This design was run with a modified .lib file in place of the original IHP SG13G2 PDK's. Gate delays, capacitances and power were changed (see the excerpt below), so these are not the results of the original IHP SG13G2. The PDK's .lef, .gds and wire RC files are unchanged.

`config.mk`:
```
export PLATFORM = ihp-sg13g2
export DESIGN_NAME = fetch_queue_unit_flat
export DESIGN_NICKNAME = d
export VERILOG_FILES = /design/src/rtl/fetch_queue_unit_if.sv /design/src/rtl/fetch_queue_unit.sv /design/src/flat_wrapper.sv
export SDC_FILE = /design/constraint.sdc
export NUM_CORES = 1
export LEC_CHECK = 0
export ABC_AREA = 0
export BUFFER_PORTS_ARGS = -buffer_cell sg13g2_buf_2
export CAP_MARGIN = 20
export CORE_AREA = 20 20 302 305
export CTS_CLUSTER_DIAMETER = 40
export CTS_CLUSTER_SIZE = 8
export DETAILED_ROUTE_END_ITERATION = 8
export DIE_AREA = 0 0 322 325
export LIB_FILES = /design/modified/sg13g2_stdcell_typ_1p20V_25C.lib
export SKIP_LAST_GASP = 1
export SYNTH_ARGS = -nofsm -noshare
export SYNTH_HDL_FRONTEND = slang
export SYNTH_SLANG_ARGS = --single-unit
```
`constraint.sdc`:
```
create_clock -name clk -period 9.64 [get_ports clk]
set_clock_uncertainty 0.05 [all_clocks]
set_input_delay 0.482 -clock clk [delete_from_list [all_inputs] [get_ports clk]]
set_output_delay 0.482 -clock clk [all_outputs]
set_load 0.05 [all_outputs]
```
`src/rtl/fetch_queue_unit_if.sv`:
```
// Fetch front-end bundle: instruction-memory request,
// redirect input and decode-side pop handshake.
interface fetch_queue_unit_if #(
  parameter int ADDR_WIDTH  = 32,
  parameter int INST_WIDTH  = 32,
  parameter int QUEUE_DEPTH = 4
);
  localparam int CW = $clog2(QUEUE_DEPTH + 1);

  logic [ADDR_WIDTH-1:0] imem_addr;
  logic                  imem_read;
  logic                  imem_ready;
  logic [INST_WIDTH-1:0] imem_read_data;

  logic                  redirect_valid;
  logic [ADDR_WIDTH-1:0] redirect_pc;

  logic                  id_ready;
  logic                  if_valid;
  logic [ADDR_WIDTH-1:0] if_pc;
  logic [INST_WIDTH-1:0] if_inst;

  logic                  fetch_misaligned;
  logic [ADDR_WIDTH-1:0] fault_pc;
  logic [CW-1:0]         queue_count;

  modport master (
    output imem_addr,
    output imem_read,
    input  imem_ready,
    input  imem_read_data,
    input  redirect_valid,
    input  redirect_pc,
    input  id_ready,
    output if_valid,
    output if_pc,
    output if_inst,
    output fetch_misaligned,
    output fault_pc,
    output queue_count
  );

  modport slave (
    input  imem_addr,
    input  imem_read,
    output imem_ready,
    output imem_read_data,
    output redirect_valid,
    output redirect_pc,
    output id_ready,
    input  if_valid,
    input  if_pc,
    input  if_inst,
    input  fetch_misaligned,
    input  fault_pc,
    input  queue_count
  );
endinterface

```
`src/rtl/fetch_queue_unit.sv`:
```
// Instruction fetch front end: PC generator, imem request
// and a prefetch FIFO of {pc, inst} pairs popped by decode.
module fetch_queue_unit #(
  parameter int                  ADDR_WIDTH  = 32,
  parameter int                  INST_WIDTH  = 32,
  parameter int                  QUEUE_DEPTH = 4,
  parameter logic [ADDR_WIDTH-1:0] RESET_PC  = '0
) (
  input logic                 clk,
  input logic                 reset,
  fetch_queue_unit_if.master  bus
);
  localparam int PW = $clog2(QUEUE_DEPTH);
  localparam int CW = $clog2(QUEUE_DEPTH + 1);
  localparam logic [CW-1:0] FULL = CW'(QUEUE_DEPTH);

  typedef enum logic [1:0] {
    IDLE,
    FETCH,
    FAULT
  } state_t;

  state_t                state_q;
  logic [ADDR_WIDTH-1:0] pc_q;
  logic                  read_q;
  logic                  mis_q;
  logic [ADDR_WIDTH-1:0] fpc_q;

  logic [PW-1:0]         rd_q, rd_d;
  logic [PW-1:0]         wr_q, wr_d;
  logic [CW-1:0]         cnt_q, cnt_d;

  logic [ADDR_WIDTH-1:0] pc_mem_q   [QUEUE_DEPTH];
  logic [INST_WIDTH-1:0] inst_mem_q [QUEUE_DEPTH];

  logic redir;
  logic aligned;
  logic push;
  logic pop;

  // A redirect voids any same-cycle push or pop; IDLE ignores it.
  assign redir   = bus.redirect_valid && (state_q != IDLE);
  assign aligned = (bus.redirect_pc[1:0] == 2'b00);
  assign push    = read_q && bus.imem_ready && !redir;
  assign pop     = (cnt_q != '0) && bus.id_ready && !redir;

  always_comb begin
    rd_d  = rd_q;
    wr_d  = wr_q;
    cnt_d = cnt_q;
    if (redir) begin
      rd_d  = '0;
      wr_d  = '0;
      cnt_d = '0;
    end else begin
      if (push) wr_d = wr_q + PW'(1);
      if (pop)  rd_d = rd_q + PW'(1);
      unique case (1'b1)
        push && !pop: cnt_d = cnt_q + CW'(1);
        pop && !push: cnt_d = cnt_q - CW'(1);
        default:      cnt_d = cnt_q;
      endcase
    end
  end

  always_ff @(posedge clk or posedge reset) begin
    if (reset) begin
      rd_q  <= '0;
      wr_q  <= '0;
      cnt_q <= '0;
      for (int i = 0; i < QUEUE_DEPTH; i++) begin
        pc_mem_q[i]   <= '0;
        inst_mem_q[i] <= '0;
      end
    end else begin
      rd_q  <= rd_d;
      wr_q  <= wr_d;
      cnt_q <= cnt_d;
      if (push) begin
        pc_mem_q[wr_q]   <= pc_q;
        inst_mem_q[wr_q] <= bus.imem_read_data;
      end
    end
  end

  // The request is registered from next-cycle occupancy so it
  // stays stable while imem_ready is low.
  always_ff @(posedge clk or posedge reset) begin
    if (reset) begin
      state_q <= IDLE;
      pc_q    <= RESET_PC;
      read_q  <= 1'b0;
      mis_q   <= 1'b0;
      fpc_q   <= '0;
    end else begin
      unique case (state_q)
        IDLE: begin
          state_q <= FETCH;
          read_q  <= 1'b1;
        end
        FETCH, FAULT: begin
          if (bus.redirect_valid) begin
            if (aligned) begin
              state_q <= FETCH;
              pc_q    <= bus.redirect_pc;
              mis_q   <= 1'b0;
              read_q  <= 1'b1;
            end else begin
              state_q <= FAULT;
              mis_q   <= 1'b1;
              fpc_q   <= bus.redirect_pc;
              read_q  <= 1'b0;
            end
          end else if (state_q == FETCH) begin
            if (push) pc_q <= pc_q + ADDR_WIDTH'(4);
            read_q <= (cnt_d < FULL);
          end else begin
            read_q <= 1'b0;
          end
        end
        default: begin
          state_q <= IDLE;
          read_q  <= 1'b0;
        end
      endcase
    end
  end

  assign bus.imem_addr        = pc_q;
  assign bus.imem_read        = read_q;
  assign bus.if_valid         = (cnt_q != '0);
  assign bus.if_pc            = pc_mem_q[rd_q];
  assign bus.if_inst          = inst_mem_q[rd_q];
  assign bus.fetch_misaligned = mis_q;
  assign bus.fault_pc         = fpc_q;
  assign bus.queue_count      = cnt_q;

endmodule

```
`src/flat_wrapper.sv`:
```
// flat-port wrapper written by rule: the top's interface ports become plain ports
module fetch_queue_unit_flat 
#(
  parameter int                  ADDR_WIDTH  = 32,
  parameter int                  INST_WIDTH  = 32,
  parameter int                  QUEUE_DEPTH = 4,
  parameter logic [ADDR_WIDTH-1:0] RESET_PC  = '0
)
  (clk, reset, bus_imem_addr, bus_imem_read, bus_imem_ready, bus_imem_read_data, bus_redirect_valid, bus_redirect_pc, bus_id_ready, bus_if_valid, bus_if_pc, bus_if_inst, bus_fetch_misaligned, bus_fault_pc, bus_queue_count);
  fetch_queue_unit_if #(.ADDR_WIDTH(ADDR_WIDTH), .INST_WIDTH(INST_WIDTH), .QUEUE_DEPTH(QUEUE_DEPTH)) bus_i ();
  input logic clk;
  input logic reset;
  output wire logic [$bits(bus_i.imem_addr)-1:0] bus_imem_addr;
  output wire logic [$bits(bus_i.imem_read)-1:0] bus_imem_read;
  input wire logic [$bits(bus_i.imem_ready)-1:0] bus_imem_ready;
  input wire logic [$bits(bus_i.imem_read_data)-1:0] bus_imem_read_data;
  input wire logic [$bits(bus_i.redirect_valid)-1:0] bus_redirect_valid;
  input wire logic [$bits(bus_i.redirect_pc)-1:0] bus_redirect_pc;
  input wire logic [$bits(bus_i.id_ready)-1:0] bus_id_ready;
  output wire logic [$bits(bus_i.if_valid)-1:0] bus_if_valid;
  output wire logic [$bits(bus_i.if_pc)-1:0] bus_if_pc;
  output wire logic [$bits(bus_i.if_inst)-1:0] bus_if_inst;
  output wire logic [$bits(bus_i.fetch_misaligned)-1:0] bus_fetch_misaligned;
  output wire logic [$bits(bus_i.fault_pc)-1:0] bus_fault_pc;
  output wire logic [$bits(bus_i.queue_count)-1:0] bus_queue_count;
  assign bus_imem_addr = bus_i.imem_addr;
  assign bus_imem_read = bus_i.imem_read;
  assign bus_i.imem_ready = bus_imem_ready;
  assign bus_i.imem_read_data = bus_imem_read_data;
  assign bus_i.redirect_valid = bus_redirect_valid;
  assign bus_i.redirect_pc = bus_redirect_pc;
  assign bus_i.id_ready = bus_id_ready;
  assign bus_if_valid = bus_i.if_valid;
  assign bus_if_pc = bus_i.if_pc;
  assign bus_if_inst = bus_i.if_inst;
  assign bus_fetch_misaligned = bus_i.fetch_misaligned;
  assign bus_fault_pc = bus_i.fault_pc;
  assign bus_queue_count = bus_i.queue_count;
  fetch_queue_unit #(.ADDR_WIDTH(ADDR_WIDTH), .INST_WIDTH(INST_WIDTH), .QUEUE_DEPTH(QUEUE_DEPTH), .RESET_PC(RESET_PC)) u_core (.clk(clk), .reset(reset), .bus(bus_i));
endmodule
```
`ihp-sg13g2_excerpts/config.mk`:
```
# Excerpt of ihp-sg13g2/config.mk
# The design's config.mk overrides what is set with ?=.
export DONT_USE_CELLS += \
sg13g2_lgcp_1 \
sg13g2_sighold \
sg13g2_slgcp_1 \
sg13g2_dfrbp_2
export IO_PLACER_V ?= Metal2
export IO_PLACER_H ?= Metal3
export CORE_MARGIN ?= 17.5
export PLACE_DENSITY ?= 0.65
export MIN_ROUTING_LAYER    ?= Metal2
export MAX_ROUTING_LAYER    ?= Metal5
```
`ihp-sg13g2_excerpts/tech.lef`:
```
# Excerpt of ihp-sg13g2/lef/sg13g2_tech.lef
LAYER Metal1
  TYPE ROUTING ;
  DIRECTION HORIZONTAL ;
  PITCH 0.42 ;
  WIDTH 0.16 ;
END Metal1
LAYER Metal2
  TYPE ROUTING ;
  DIRECTION VERTICAL ;
  PITCH 0.48 ;
  WIDTH 0.20 ;
END Metal2
LAYER Metal3
  TYPE ROUTING ;
  DIRECTION HORIZONTAL ;
  PITCH 0.42 ;
  WIDTH 0.20 ;
END Metal3
LAYER Metal4
  TYPE ROUTING ;
  DIRECTION VERTICAL ;
  PITCH 0.48 ;
  WIDTH 0.20 ;
END Metal4
LAYER Metal5
  TYPE ROUTING ;
  DIRECTION HORIZONTAL ;
  PITCH 0.42 ;
  WIDTH 0.20 ;
END Metal5
# Excerpt of ihp-sg13g2/lef/sg13g2_stdcell.lef
SITE CoreSite
  CLASS CORE ;
  SIZE 0.48 BY 3.78 ;
END CoreSite
```
`ihp-sg13g2_excerpts/setRC.tcl`:
```
# Excerpt of ihp-sg13g2/setRC.tcl
# Resistance in kohm and capacitance in pF, per um of wire. Final timing uses extracted values instead.
set_layer_rc -layer Metal2 -resistance 2.53519E-03 -capacitance 1.69121E-04
set_layer_rc -layer Metal3 -resistance 1.54329E-03 -capacitance 1.82832E-04
set_layer_rc -layer Metal4 -resistance 6.31424E-04 -capacitance 1.66454E-04
set_layer_rc -layer Metal5 -resistance 6.84051E-04 -capacitance 8.57431E-05
set_wire_rc -signal -resistance 2.07259E-03 -capacitance 1.73072E-04
set_wire_rc -clock -resistance 2.48603E-03 -capacitance 1.44812E-04
```
`ihp-sg13g2_excerpts/modified/cells.lib`:
```
/* Modified .lib (not the original IHP SG13G2 values) */
/* Excerpt of the modified library that the flow read. Cells: for some kinds of gate, the type with
   the most instances after synthesis (run 1). Some cells of the worst setup path after synthesis
   (run 1) are included. Delay tables are given for some arcs of that path, cut to the rows and
   columns near its slews and loads. Of an arc's conditions, only those that set its delay on the
   path are kept. Further tables are examples, with their first few index points only. Everything
   else is left out. */
/* /design/modified/sg13g2_stdcell_typ_1p20V_25C.lib (modified) */
library (sg13g2_stdcell_typ_1p20V_25C) {
  delay_model : table_lookup;
  capacitive_load_unit (1,pf);
  leakage_power_unit : "1pW";
  time_unit : "1ns";
  voltage_unit : "1V";
  input_threshold_pct_fall : 50;
  input_threshold_pct_rise : 50;
  nom_voltage : 1.2;
  output_threshold_pct_fall : 50;
  output_threshold_pct_rise : 50;
  slew_lower_threshold_pct_fall : 20;
  slew_lower_threshold_pct_rise : 20;
  slew_upper_threshold_pct_fall : 80;
  slew_upper_threshold_pct_rise : 80;
  power_lut_template (POWER_7x7ds1) {
    variable_1 : input_transition_time;
    variable_2 : total_output_net_capacitance;
  }
  lu_table_template (TIMING_DELAY_7x7ds1) {
    variable_1 : input_net_transition;
    variable_2 : total_output_net_capacitance;
  }
  power_lut_template (passive_POWER_7x1ds1) {
    variable_1 : input_transition_time;
  }
  cell (sg13g2_a21oi_1) {
    area : 9.072;
    cell_leakage_power : 75.5548;
    pin (Y) {
      direction : "output";
      function : "!((A1*A2)+B1)";
      timing () {
        related_pin : "A1";
        timing_sense : negative_unate;
        timing_type : combinational;
        cell_rise (TIMING_DELAY_7x7ds1) {
          index_1 ("0.0186, 0.0966");
          index_2 ("0.001, 0.0234");
          values ( \
            "0.0347135, 0.13224", \
            "0.0537594, 0.15626" \
          );
        }
      }
    }
    pin (A1) {
      direction : "input";
      capacitance : 0.00346601;
    }
    pin (A2) {
      direction : "input";
      capacitance : 0.00350691;
    }
    pin (B1) {
      direction : "input";
      capacitance : 0.00331003;
    }
  }
  cell (sg13g2_and2_1) {
    area : 9.072;
    cell_leakage_power : 97.7031;
    pin (X) {
      direction : "output";
      function : "(A*B)";
      timing () {
        related_pin : "A";
        timing_sense : positive_unate;
        timing_type : combinational;
        cell_rise (TIMING_DELAY_7x7ds1) {
          index_1 ("0.0186, 0.0966");
          index_2 ("0.001, 0.0234, 0.039");
          values ( \
            "0.0543639, 0.110767, 0.146604", \
            "0.0807595, 0.137961, 0.173735" \
          );
        }
      }
    }
    pin (A) {
      direction : "input";
      capacitance : 0.00345788;
    }
    pin (B) {
      direction : "input";
      capacitance : 0.00344912;
    }
  }
  cell (sg13g2_buf_1) {
    area : 7.2576;
    cell_leakage_power : 68.3965;
    pin (X) {
      direction : "output";
      function : "A";
      timing () {
        related_pin : "A";
        timing_sense : positive_unate;
        timing_type : combinational;
        cell_rise (TIMING_DELAY_7x7ds1) {
          index_1 ("0.0186, 0.0966");
          index_2 ("0.001, 0.0234, 0.039");
          values ( \
            "0.0506949, 0.117621, 0.162069", \
            "0.0846338, 0.152213, 0.196733" \
          );
        }
      }
    }
    pin (A) {
      direction : "input";
      capacitance : 0.00328192;
    }
  }
  cell (sg13g2_buf_2) {
    area : 9.072;
    pin (X) {
      direction : "output";
      function : "A";
      timing () {
        related_pin : "A";
        timing_sense : positive_unate;
        timing_type : combinational;
        cell_rise (TIMING_DELAY_7x7ds1) {
          index_1 ("0.0186, 0.0966, 0.174, 0.3294, 0.6408");
          index_2 ("0.078, 0.1296, 0.216");
          values ( \
            "0.173366, 0.246756, 0.369561", \
            "0.212609, 0.285948, 0.408516", \
            "0.238897, 0.312327, 0.434938", \
            "0.278244, 0.351246, 0.473535", \
            "0.336975, 0.409247, 0.531201" \
          );
        }
      }
    }
    pin (A) {
      direction : "input";
      capacitance : 0.00379793;
    }
  }
  cell (sg13g2_dfrbpq_1) {
    area : 48.9888;
    cell_leakage_power : 459.464;
    pin (Q) {
      direction : "output";
      function : "IQ";
      timing () {
        related_pin : "CLK";
        timing_sense : non_unate;
        timing_type : rising_edge;
        cell_rise (TIMING_DELAY_7x7ds1) {
          index_1 ("0.0186, 0.0966, 0.174");
          index_2 ("0.001, 0.0234, 0.039");
          values ( \
            "0.206332, 0.292454, 0.349631", \
            "0.255926, 0.342807, 0.400137", \
            "0.289809, 0.37653, 0.433846" \
          );
        }
      }
    }
    pin (CLK) {
      direction : "input";
      capacitance : 0.00274198;
      internal_power () {
        rise_power (passive_POWER_7x1ds1) {
          index_1 ("0.0186, 0.0966, 0.174");
          values ( \
            "0.00784323, 0.00756895, 0.0075877" \
          );
        }
      }
    }
    pin (D) {
      direction : "input";
      capacitance : 0.00140542;
    }
    pin (RESET_B) {
      direction : "input";
      capacitance : 0.00503579;
    }
    ff (IQ,IQN) {
      clear : "RESET_B'";
      clocked_on : "CLK";
      next_state : "D";
    }
  }
  cell (sg13g2_inv_1) {
    area : 5.4432;
    cell_leakage_power : 39.062;
    pin (Y) {
      direction : "output";
      function : "!(A)";
      timing () {
        related_pin : "A";
        timing_sense : negative_unate;
        timing_type : combinational;
        cell_rise (TIMING_DELAY_7x7ds1) {
          index_1 ("0.0186, 0.0966");
          index_2 ("0.001, 0.0234");
          values ( \
            "0.0232381, 0.0959335", \
            "0.0450117, 0.143938" \
          );
        }
      }
    }
    pin (A) {
      direction : "input";
      capacitance : 0.00312552;
    }
  }
  cell (sg13g2_mux2_1) {
    area : 18.144;
    cell_leakage_power : 128.096;
    pin (X) {
      direction : "output";
      function : "(!S*A0)+(S*A1)";
      internal_power () {
        related_pin : "S";
        rise_power (POWER_7x7ds1) {
          index_1 ("0.0186, 0.0966, 0.174");
          index_2 ("0.001, 0.0234");
          values ( \
            "0.010166, 0.0105923", \
            "0.0100637, 0.0104683", \
            "0.0100287, 0.0103541" \
          );
        }
      }
    }
    pin (A0) {
      direction : "input";
      capacitance : 0.00411521;
    }
    pin (A1) {
      direction : "input";
      capacitance : 0.00426922;
    }
    pin (S) {
      direction : "input";
      capacitance : 0.00747446;
    }
  }
  cell (sg13g2_mux4_1) {
    area : 38.1024;
    pin (X) {
      direction : "output";
      function : "(A0*(!S0*!S1))+(A1*(S0*!S1))+(A2*(!S0*S1))+(A3*(S0*S1))";
      timing () {
        related_pin : "S0";
        timing_sense : negative_unate;
        timing_type : combinational;
        when : "(A2 * !A3 * S1)";
        cell_fall (TIMING_DELAY_7x7ds1) {
          index_1 ("0.174, 0.3294, 0.6408");
          index_2 ("0.039, 0.0648, 0.108");
          values ( \
            "0.441143, 0.511504, 0.624245", \
            "0.483843, 0.554184, 0.666797", \
            "0.548405, 0.618554, 0.731227" \
          );
        }
      }
    }
    pin (A0) {
      direction : "input";
      capacitance : 0.00411795;
    }
    pin (A1) {
      direction : "input";
      capacitance : 0.00408442;
    }
    pin (A2) {
      direction : "input";
      capacitance : 0.00411595;
    }
    pin (A3) {
      direction : "input";
      capacitance : 0.00420736;
    }
    pin (S0) {
      direction : "input";
      capacitance : 0.0122082;
    }
    pin (S1) {
      direction : "input";
      capacitance : 0.00742671;
    }
  }
  cell (sg13g2_nand2_1) {
    area : 7.2576;
    cell_leakage_power : 73.9335;
    pin (Y) {
      direction : "output";
      function : "!(A*B)";
      timing () {
        related_pin : "A";
        timing_sense : negative_unate;
        timing_type : combinational;
        cell_rise (TIMING_DELAY_7x7ds1) {
          index_1 ("0.0186, 0.0966, 0.174");
          index_2 ("0.001, 0.0234, 0.039");
          values ( \
            "0.0168113, 0.0642766, 0.096271", \
            "0.0323421, 0.0958396, 0.128975", \
            "0.0400927, 0.120848, 0.157941" \
          );
        }
      }
    }
    pin (A) {
      direction : "input";
      capacitance : 0.00308795;
    }
    pin (B) {
      direction : "input";
      capacitance : 0.00318659;
    }
  }
  cell (sg13g2_nor2_1) {
    area : 7.2576;
    cell_leakage_power : 37.3156;
    pin (Y) {
      direction : "output";
      function : "!(A+B)";
      timing () {
        related_pin : "A";
        timing_sense : negative_unate;
        timing_type : combinational;
        cell_rise (TIMING_DELAY_7x7ds1) {
          index_1 ("0.0186, 0.0966");
          index_2 ("0.001, 0.0234");
          values ( \
            "0.0348168, 0.143521", \
            "0.0544568, 0.169353" \
          );
        }
      }
    }
    pin (A) {
      direction : "input";
      capacitance : 0.00395288;
    }
    pin (B) {
      direction : "input";
      capacitance : 0.00379478;
    }
  }
  cell (sg13g2_o21ai_1) {
    area : 9.072;
    cell_leakage_power : 64.5864;
    pin (Y) {
      direction : "output";
      function : "!((A1+A2)*B1)";
      timing () {
        related_pin : "A1";
        timing_sense : negative_unate;
        timing_type : combinational;
        cell_rise (TIMING_DELAY_7x7ds1) {
          index_1 ("0.0186, 0.0966, 0.174");
          index_2 ("0.001, 0.0234, 0.039");
          values ( \
            "0.051468, 0.172193, 0.254858", \
            "0.0734182, 0.197145, 0.280027", \
            "0.0876907, 0.218499, 0.301685" \
          );
        }
      }
      internal_power () {
        related_pin : "B1";
        rise_power (POWER_7x7ds1) {
          index_1 ("0.0186, 0.0966");
          index_2 ("0.001, 0.0234, 0.039");
          values ( \
            "0.00127734, 0.0016647, 0.00165895", \
            "0.00116167, 0.00148667, 0.00151607" \
          );
        }
      }
    }
    pin (A1) {
      direction : "input";
      capacitance : 0.003911;
    }
    pin (A2) {
      direction : "input";
      capacitance : 0.0038751;
    }
    pin (B1) {
      direction : "input";
      capacitance : 0.00372317;
    }
  }
  cell (sg13g2_or2_1) {
    area : 9.072;
    cell_leakage_power : 68.937;
    pin (X) {
      direction : "output";
      function : "(A+B)";
      timing () {
        related_pin : "A";
        timing_sense : positive_unate;
        timing_type : combinational;
        cell_rise (TIMING_DELAY_7x7ds1) {
          index_1 ("0.0186, 0.0966");
          index_2 ("0.001, 0.0234, 0.039");
          values ( \
            "0.057494, 0.124788, 0.169089", \
            "0.095401, 0.163229, 0.207584" \
          );
        }
      }
    }
    pin (A) {
      direction : "input";
      capacitance : 0.00360437;
    }
    pin (B) {
      direction : "input";
      capacitance : 0.0033538;
    }
  }
  cell (sg13g2_xnor2_1) {
    area : 14.5152;
    cell_leakage_power : 101.279;
    pin (Y) {
      direction : "output";
      function : "!(A^B)";
      timing () {
        related_pin : "A";
        timing_sense : non_unate;
        timing_type : combinational;
        cell_rise (TIMING_DELAY_7x7ds1) {
          index_1 ("0.0186, 0.0966");
          index_2 ("0.001, 0.0234");
          values ( \
            "0.0516763, 0.177094", \
            "0.0778409, 0.207654" \
          );
        }
      }
    }
    pin (A) {
      direction : "input";
      capacitance : 0.00556557;
    }
    pin (B) {
      direction : "input";
      capacitance : 0.00503743;
    }
  }
}
```
Results with the modified .lib:
* Word-level counts from Yosys, hierarchy flattened *
Cells that the tools add are included.

word-level totals
  flip-flop bits (word level) = 331
  logic and storage cells = 83

cells by class
  add/sub/neg operators = 5
  $lt $le $gt $ge = 4
  eq/ne operators = 4
  mux-type cells = 28
  bitwise gates (word level) = 3
  reductions and logical operators = 23

operator list
  kind                                                        number
  2-to-1 mux 32 bit                                           9
  bitwise mux 128 bit                                         2
  binary-select mux 32 bit (select 2 bit)                     2
  demux 32 bit (select 2 bit)                                 1
  adder 32 x 3 -> 32 bit, second input constant               1
  2-to-1 mux 2 bit                                            6
  nonzero test 2 bit                                          5
  logical AND 1 bit                                           8
  greater-or-equal comparator 3 bit, second input constant    2
  inverter 2 -> 3 bit                                         2
  one-hot mux 3 bit (2 select lines)                          1
  adder 2 x 1 -> 2 bit, second input constant                 2
  zero test 2 bit                                             2
  2-to-1 mux 1 bit                                            4
  one-hot mux 2 bit (2 select lines)                          1
  AND reduction 4 bit                                         1
  adder 3 x 1 -> 3 bit, second input constant                 1
  zero test 1 bit                                             3
  less-than comparator 3 x 1 -> 1 bit, second input constant  1
  less-than comparator 3 bit, second input constant           1
  2-to-1 mux 3 bit                                            1
  AND reduction 3 bit                                         1
  nonzero test 3 bit                                          1
  subtractor 3 x 1 -> 3 bit, second input constant            1
  8 further kinds                                             8

* Depth between registers and ports, before layout *
Gate-level depths: netlist (run 1).

  depth after elaboration = 12
  depth in mapped cells = 8
  mapped depth without buffers = 5

* Worst setup path after synthesis (run 1) *
Ideal clock, no wire load.

  path kind = reg2out
  start point = register u_core.rd_q[0]
  end point = output port bus_if_pc[23]
  data arrival time = 1.291 ns
  required time = 9.108 ns
  setup slack = 7.817 ns
  stages on the path, launching flop included = 5
  path buffers = 3
  cell sequence = dfrbpq_1 > buf_1 > buf_2 > buf_2 > mux4_1

on the way
  longest elaborated chain between the ends = 4

ends and longest elaborated chain
  what                                                  line                     text
  from (decl)                                           fetch_queue_unit.sv:29   logic [PW-1:0] rd_q, rd_d;
  from (signal assigned)                                fetch_queue_unit.sv:76   rd_q <= rd_d;
  inverter 2 -> 3 bit (implied by the code)             fetch_queue_unit.sv:132  assign bus.if_pc = pc_mem_q[rd_q];
  binary-select mux 32 bit (select 2 bit)               fetch_queue_unit.sv:132
  2-to-1 mux 32 bit (implied by the code) (2 in a row)  fetch_queue_unit.sv:132
  to (decl)                                             flat_wrapper.sv:21       output wire logic [$bits(bus_i.if_pc)-1:0] bus_if_pc;

No other way between the ends. The select of a mux whose other input is x is not followed.

* Worst setup path in the final report (run 1) *
  start point = register u_core.rd_q[0]
  end point = output port bus_if_inst[10]

on the way
  longest elaborated chain between the ends = 4

ends and longest elaborated chain
  what                                                  line                     text
  inverter 2 -> 3 bit (implied by the code)             fetch_queue_unit.sv:133  assign bus.if_inst = inst_mem_q[rd_q];
  binary-select mux 32 bit (select 2 bit)               fetch_queue_unit.sv:133
  2-to-1 mux 32 bit (implied by the code) (2 in a row)  fetch_queue_unit.sv:133
  to (decl)                                             flat_wrapper.sv:22       output wire logic [$bits(bus_i.if_inst)-1:0] bus_if_inst;

No other way between the ends. The select of a mux whose other input is x is not followed.

* Cells and area after synthesis (run 1), for the excerpt's cell types *
instances and area
  library cell                   number  area (um^2)
  dfrbpq_1                       331     16,215.3
  mux2_1                         269     4,880.7
  mux4_1                         64      2,438.6
  o21ai_1                        62      562.5
  nand2_1                        43      312.1
  buf_1                          36      261.3
  nor2_1                         36      261.3
  buf_2                          35      317.5
  a21oi_1                        18      163.3
  inv_1                          17      92.5
  and2_1                         10      90.7
  or2_1                          6       54.4
  xnor2_1                        5       72.6
  types not in the excerpt (21)  157     1,891.8
  total                          1,089   27,614.6

* Cell delays on the worst setup path before layout (run 1) *
Ideal clock, no wire load.

start of the path
  path kind = reg2out
  launch clock arrival = 0.0000 ns

arc by arc
  library cell  arc     edge in and out  slew at the input (ns)  load (pF)  arc delay (ns)  arrival at the output (ns)
  dfrbpq_1      CLK->Q  rise->rise       0.0000                  0.0033     0.2034          0.2034
  buf_1         A->X    rise->rise       0.0344                  0.0116     0.0893          0.2927
  buf_2         A->X    rise->rise       0.0583                  0.1080     0.2359          0.5286
  buf_2         A->X    rise->rise       0.2322                  0.0971     0.2808          0.8094
  mux4_1        S0->X   rise->fall       0.2108                  0.0500     0.4812          1.2906

end of the path
  data arrival time = 1.2906 ns
  required time = 9.1080 ns
  setup slack = 7.8174 ns

Results with the modified .lib:
==> summary.md, run 1 <==
| Metric | Value |
|---|---|
| Status | finished, violations left |
| Violated checks | fanout limit |
| Metal4 usage | 0.00101 |
| R2R Setup Slk | 7.13 ns |
| Iter 0 DRT Violations | 378 |
| CP max FO | 8 |
| Initial Utilization | 0.350 |
| Hold Path Stages | 3 |
| Post-route minimum period | 3.71 ns |
| Placed insts | 1,362 |
| Peak supply drop | 3.78 mV |
| Grt ovf | 0 |
| Max-fanout violation count | 1 |
| # Max-Cap Violations | 0 |
| GR Layer Usage Metal3 | 0.121 |
| Buffer type at the clock tree root | buf_16 |
| Final #Nets | 1,520 |
| Worst-case reg-to-reg path depth | 8 |
| Tightest Hold Check Type | in -> reg |
| Worst-Skew Late Latency | 0.38 ns |
| Non-Filler Instances | 1,507 |
| Total Power | 0.00630 W |
| Resized cells post-CTS | 0 |
| P per Cell Area | 182 mW/mm2 |
| Global-route Metal2 utilization | 0.163 |
| Total number of vias | 9,884 |
| Most frequent cells in the layout | 331 x dfrbpq_1, 269 x mux2_1, 202 x buf_2, 166 x buf_1, 97 x buf_16 |
| Crit. End Element | primary output |
| Ant diodes | 0 |
| Hold Path Sink | u_core.bus.fault_pc[0] |
| Critical path class | reg -> out |
| # clock sinks | 331 |
| # Taps | 0 |
| Synth Flop Type | dfrbpq_1 |
| Multi-input logic area | 0.0103 mm2 |
| Initial antenna violation count | 0 |
| Post-Route WL | 56,300 um |
| Pleak | 2050 nW |
| Clk slew on worst S/H paths | 0.02 ns |
| Reg2reg end | u_core.inst_mem_q[31] |
| Worst path arrival time | 3.18 ns |
| Final Hold Fails | 0 |
| FMAX | 269 MHz |
| H-tree level count | 4 |
| Crit start category | flip-flop |
| Worst hold margin | 0.233 ns |
| Layout cell share with drive strength beyond 1 | 0.226 |
| Global-route wire length before repair | 85,300 um |
| Mean number of vias per cell | 6.56 |
| Synth Instances | 1,089 |
| Area leader, netlist | dfrbpq_1 |
| DR WL/cell | 37.3 um |
| Antenna Nets Post-Route | 0 |
| Mapped Nets | 1,158 |
| Vias in the first global route | 11.2k |
| Drt drc | 0 |
| Final period util | 0.385 |
| Hpwl dp | 42,700 um |
| Total GRT Usage | 0.0704 |
| Io pins | 203 |
| Largest net degree at the start of global routing | 17 |
| Core Rows | 74 |
| Pre-CTS WS | 6.29 ns |
| Area Overhead vs Synth | 25.3% |
| Top-area cell type share of the netlist area | 0.587 |
| Die X | 322 um |
| Core Region | 0.0788 mm2 |
| Yosys warning count | 1 |
| TritonCTS clock tree | done |
| RSZ-0062 raised after global routing | false |
| Gpl congestion | 0.543 |
| Layout fillers | 4,382 |
| Worst hold start | bus_redirect_pc[0] |
| Slew @ Worst Pin | 0.633 ns |
| CTS Hold Buffers Added | 0 |
| Post-route setup slack | 5.93 ns |
| Clk buf depth | 3 |
| Worst endpoint required time | 9.11 ns |
| Seq/Total Area, Yosys | 0.587 |
| Pre-Repair DR Iteration Count | 4 |
| Yosys cell types | 34 |
| Mean Syn Cell Area | 25.4 um2 |
| Max-slew violation count | 0 |
| Post-CTS setup repair buffer count | 0 |
| Relative slew slack | 0.748 |
| Post-Syn Area | 0.0276 mm2 |
| Worst R2R Start | u_core.state_q[1] |
| CTS Buf Count | 87 |
| Most common cell after layout, fill and taps aside | dfrbpq_1 |
| Yosys reg bits | 331 |
| Final setup viols | 0 |
| Die Ht | 325 um |
| Die Area | 0.105 mm2 |
| Area contributors post-synth | dfrbpq_1 59%, mux2_1 18%, mux4_1 8.8%, o21ai_1 2.0%, buf_2 1.1% |
| Most used routing layer | Metal2 |
| PortBufs | 202 |
| Reg area | 0.0162 mm2 |
| Post-route setup TNS | 0 ns |
[stage by stage]
| stage | area, um2 | utilization |
|---|---|---|
| floorplan | 27600 | - |
| global placement | 29700 | 0.376 |
| detailed placement | 29700 | 0.376 |
| CTS | 34600 | 0.439 |
| global route | 34600 | 0.439 |
| finish | 34600 | 0.439 |
[synthesized netlist by cell type (6+ instances only)]
master and instances:
nand4_1 15, mux2_1 269, a21oi_1 18, and3_1 6, inv_1 17, nand2b_1 11, a22oi_1 16, mux4_1 64
nor4_1 11, o21ai_1 62, nand3_1 15, buf_4 16, buf_8 8, nor2b_1 8, buf_1 36, nor2_1 36
nand2_1 43, buf_2 35, a21o_1 9, and4_1 6, or2_1 6, dfrbpq_1 331, nor3_1 17, and2_1 10
[flip-flops by register name, summed over array words and instances, names as in the netlist]
signal,count
u_core.pc_mem_q,128
u_core.inst_mem_q,128
u_core.bus.fetch_misaligned,1
u_core.bus.fault_pc,32
u_core.wr_q,2
u_core.bus.imem_addr,32
u_core.rd_q,2
u_core.state_q,2
u_core.bus.queue_count,3
u_core.bus.imem_read,1
[worst max path at each step]
stage | from | endpoint | slack, ns | depth (start not counted)
3_3_place_gp | u_core.rd_q[0] | bus_if_inst[7] | 6.39 | 6
4_1_cts | u_core.rd_q[0] | bus_if_inst[6] | 5.82 | 6
5_1_grt | u_core.rd_q[0] | bus_if_inst[6] | 5.69 | 6
3_5_place_dp | u_core.rd_q[0] | bus_if_inst[6] | 6.29 | 6
2_1_floorplan | reset | u_core.bus.fault_pc[0] | 2.28 | 1
6_report | u_core.rd_q[0] | bus_if_inst[10] | 5.93 | 6
[critical path, stage by stage (launching register included)]
cell      delay [ns]
dfrbpq_1        0.43
buf_1           0.36
buf_1           0.45
buf_1           0.42
buf_1           0.54
mux4_1          0.43
buf_2           0.16
[kinds of logic after synthesis]
kind of cell / synth area share
AOI/OAI and AO/OA: 0.0388
xor gates and xnor gates: 0.00421
buffers and inverters: 0.0398
DFF: 0.587
muxes: 0.265
and+or+nand+nor: 0.0649
[power by group]
group	switching [W]	total (W)	internal [W]
Clock	0.000696	0.00215	0.00145
Combinational	0.00114	0.00197	0.000828
Sequential	0.000293	0.00218	0.00189
[metal layers]
metal	wire (um)	part of all wire
Metal5	0	0
Metal4	648	0.012
Metal3	26700	0.47
Metal2	28900	0.51
[cell type report]
class	instances	area share
clock inverter	31	0.00656
multi-input combinational	645	0.298
timing repair buffer	368	0.0878
inverter	18	0.00289
clock buffer	114	0.136
sequential	331	0.469
Note: power is estimated with default switching activity, not from simulation.
==> run 2: changes to the inputs <==
- ABC_AREA: 0 -> 1
- CORE_AREA: 20 20 302 305 -> 20 20 300 303
- DIE_AREA: 0 0 322 325 -> 0 0 320 323
- clock period: 9.64 -> 3.7 ns (I/O delays scaled with it)
Results with the modified .lib:
==> run 2 against run 1 <==
Net effect:
- the run still ends with fanout limit unresolved
- global-route usage up 0.64 points
- largest cell class unchanged
- sequential power rose to 2.5 times the previous value
- worst setup slack worse by 4.7 ns
- largest power group is now the clock network
- first-iteration DRC count up 37%
- count of clock-buffer cells in the layout unchanged
- routed wire length up 8.8%
- highest routed layer is now Metal5
- final cell count up 44%
- utilization up 1.6 points
==> summary.md, run 2 <==
| Metric | Value |
|---|---|
| Status | finished, violations left |
| Violated checks | fanout limit |
| Area contributors post-synth | dfrbpq_1 60%, nand2_1 12%, o21ai_1 11%, a21oi_1 5.5%, buf_1 3.2% |
| Mapped Nets | 1,732 (+50%) |
| Yosys cell types | 23 (-32%) |
| Final setup viols | 0 (unchanged) |
| Mean number of vias per cell | 6.04 (-7.9%) |
| Layout fillers | 4,499 (+2.7%) |
| CTS Buf Count | 85 (-2.3%) |
| TritonCTS clock tree | done |
| Die Area | 0.103 mm2 (-1.2%) |
| Worst setup path start | u_core.rd_q[1] |
| Post-Syn Area | 0.0271 mm2 (-1.7%) |
| Ant diodes | 0 (unchanged) |
| Switch share | 0.382 (+0.0436) |
| Mean Syn Cell Area | 16.3 um2 (-36%) |
| Max-slew violation count | 0 (unchanged) |
| Worst path arrival time | 2.21 ns (-0.97 ns) |
| CP max FO | 8 (unchanged) |
| Internal Pwr Total | 0.00988 W (+140%) |
| RSZ-0062 raised after global routing | false |
| Initial antenna violation count | 0 (unchanged) |
| Synth Flop Type | dfrbpq_1 |
| Multi-input logic area | 0.00941 mm2 (-8.6%) |
| Total number of vias | 13.1k (+32%) |
| Clock power frac | 0.347 (+0.006) |
| Seq/Total Area, Yosys | 0.598 (+0.0105) |
| Global-route wire length before repair | 94,400 um (+11%) |
| Max-fanout violation count | 1 (unchanged) |
| Metal4 wire length | 996 um (+54%) |
| Placed cell area | 0.0297 mm2 (about the same) |
| Post-Route WL | 61,200 um (+8.8%) |
| Drt drc | 0 (unchanged) |
| Vias in the first global route | 13.8k (+24%) |
| Layout cell share with drive strength beyond 1 | 0.161 (-0.0650) |
| Worst endpoint required time | 3.46 ns (-5.65 ns) |
| Worst R2R Start | u_core.bus.imem_addr[3] |
| H-tree level count | 4 (unchanged) |
| Peak supply drop | 14.3 mV (+280%) |
| Worst hold start | bus_imem_read_data[31] |
| Synth Instances | 1,663 (+53%) |
| PortBufs | 202 (unchanged) |
| Crit. End Element | primary output |
| Reg area | 0.0162 mm2 (unchanged) |
| Post-CTS setup repair buffer count | 0 (unchanged) |
| Top-area cell type share of the netlist area | 0.598 (+0.0105) |
| Metal3 routed WL | 29,300 um (+10%) |
| # Max-Cap Violations | 0 (unchanged) |
| Iter 0 DRT Violations | 516 (+37%) |
| Crit start category | flip-flop |
| DR WL/cell | 28.2 um (-24%) |
| # clock sinks | 331 (unchanged) |
| Final #Nets | 2,179 (+43%) |
| Reg2reg end | u_core.bus.imem_addr[30] |
| Clk buf depth | 3 (unchanged) |
| P per Cell Area | 449 mW/mm2 (+150%) |
| Largest net degree at the start of global routing | 17 (unchanged) |
| WL Metal2 | 30,900 um (+6.6%) |
| Core Region | 0.0783 mm2 (-0.68%) |
| Antenna Nets Post-Route | 0 (unchanged) |
| Yosys warning count | 1 (unchanged) |
| Hold Path Sink | u_core.inst_mem_q[31] |
| Combinational power share | 0.310 (-0.002) |
| FMAX | 410 MHz |
| Initial Utilization | 0.347 (-0.00376) |
| Core Rows | 74 (unchanged) |
| Resized cells post-CTS | 0 (unchanged) |
| Most frequent cells in the layout | 460 x nand2_1, 331 x dfrbpq_1, 319 x o21ai_1, 215 x buf_1, 202 x buf_2 |
| Final period util | 0.660 |
| Worst-Skew Late Latency | 0.38 ns (about the same) |
| Hold Path Stages | 3 (unchanged) |
| Critical path class | reg -> out |
| Worst hold margin | 0.0524 ns (-0.180 ns) |
| List of most frequent post-synthesis cells | 460 x nand2_1, 331 x dfrbpq_1, 319 x o21ai_1, 163 x a21oi_1, 120 x buf_1 |
| Pre-Repair DR Iteration Count | 5 (+1) |
| Slew @ Worst Pin | 0.310 ns (-0.323 ns) |
| Die Ht | 323 um (-0.62%) |
| Sequential share of power | 0.343 (-0.003) |
| R2R Setup Slk | 1.37 ns (-5.76 ns) |
| Buffer type at the clock tree root | buf_16 |
| Most common cell in the netlist | nand2_1 |
| Sw Pwr | 0.00610 W (+190%) |
| Area leader, netlist | dfrbpq_1 |
| Yosys reg bits | 331 (unchanged) |
| Grt ovf | 0 (unchanged) |
| Tightest Hold Check Type | in -> reg |
| Final Util | 0.455 (+0.0157) |
| Die X | 320 um (-0.62%) |
| Most common cell after layout, fill and taps aside | nand2_1 |
| Gpl congestion | 0.553 (+1.9%) |
| Post-route setup TNS | 0 ns (unchanged) |
| Relative slew slack | 0.876 (+0.129) |
| Total GRT Usage | 0.0768 (+0.00641) |
| # Taps | 0 (unchanged) |
| Final Hold Fails | 0 (unchanged) |
| Worst-case reg-to-reg path depth | 17 (+9) |
| Regs by FF count | u_core.inst_mem_q: 128 flops, u_core.pc_mem_q: 128 flops |
| Post-route minimum period | 2.44 ns |
| Io pins | 203 (unchanged) |
| Area Overhead vs Synth | 31.1% |
| Hpwl dp | 45,500 um (+6.7%) |
| Post-route cell area | 0.0356 mm2 (+2.9%) |
| Clk slew on worst S/H paths | 0.02 ns (about the same) |
| Pleak | 1980 nW (-3.3%) |
==> run 2: changes by cell type after synthesis, sizes merged, moves of 9 or more <==
cell,before,now
nand2,43,461
inv,18,116
nor4,13,0
buf,95,120
mux4,64,0
nor2,37,20
a21oi,18,163
mux2,269,11
a22oi,16,73
and2,10,0
o21ai,62,319
nor3,19,8
nand2b,11,2
==> run 2: power by group through the flow <==
stage                     sequential, W  clock (W)  combinational (W)
final                           0.00549    0.00554            0.00495
after global routing            0.00560    0.00573            0.00542
after CTS                       0.00549    0.00557            0.00500
after detailed placement        0.00550          0            0.00493
after global placement          0.00547          0            0.00486
after floorplan                 0.00591          0            0.00278
==> run 2: timing repair <==
action / 4_1_cts / 5_1_grt
endpoints found under the setup margin: 0 / 0
endpoints found under the hold margin: 154 / 0
hold buffers: 63 / 0
==> run 2: logic make-up after synthesis <==
family | after synthesis | share of synthesized area
compound gates | 556 | 0.191
xor+xnor | 10 | 0.00535
buf+inv | 236 | 0.0554
flops | 331 | 0.598
mux | 11 | 0.00736
simple gates | 519 | 0.143
==> run 2: worst max-delay path, stage by stage (launching register included) <==
cell,delay (ns)
dfrbpq_1,0.35
inv_1,0.29
buf_1,0.28
buf_1,0.29
buf_1,0.25
a21oi_1,0.05
a22oi_1,0.12
buf_2,0.19
==> run 2: layer usage <==
| layer | vias to the layer above | global-route usage | part of all wire |
|---|---|---|---|
| Metal3 | 194 | 0.132 | 0.48 |
| Metal2 | 6100 | 0.180 | 0.50 |
| Metal1 | 6792 | - | - |
| Metal4 | 4 | 0.000209 | 0.016 |
| Metal5 | - | 0 | 0.00013 |
==> run 2: cell type report <==
type,instances,area share
sequential,331,0.456
multi-input combinational,1096,0.265
clock buffer,114,0.131
timing repair buffer,480,0.124
inverter,116,0.0180
clock inverter,30,0.00637
==> run 2: how the worst max path moves through the flow <==
stage                               endpoint  slack (ns)  cells after the start
floorplan           u_core.bus.imem_addr[29]        1.45                     18
detailed placement  u_core.bus.imem_addr[30]        1.39                     17
global route                  bus_if_inst[5]        0.95                      7
global placement    u_core.bus.imem_addr[30]        1.41                     17
CTS                           bus_if_inst[5]        1.12                      7
finish                        bus_if_inst[5]        1.26                      7
==> run 2: per-stage QoR <==
step / std cells / setup slack, ns / total power (W)
after global routing: 2167 / 0.949 / 0.0167
after CTS: 2167 / 1.12 / 0.0161
after detailed placement: 1960 / 1.39 / 0.0104
after global placement: 1960 / 1.41 / 0.0103
after floorplan: 1663 / 1.45 / 0.00869
final: 2167 / 1.26 / 0.0160
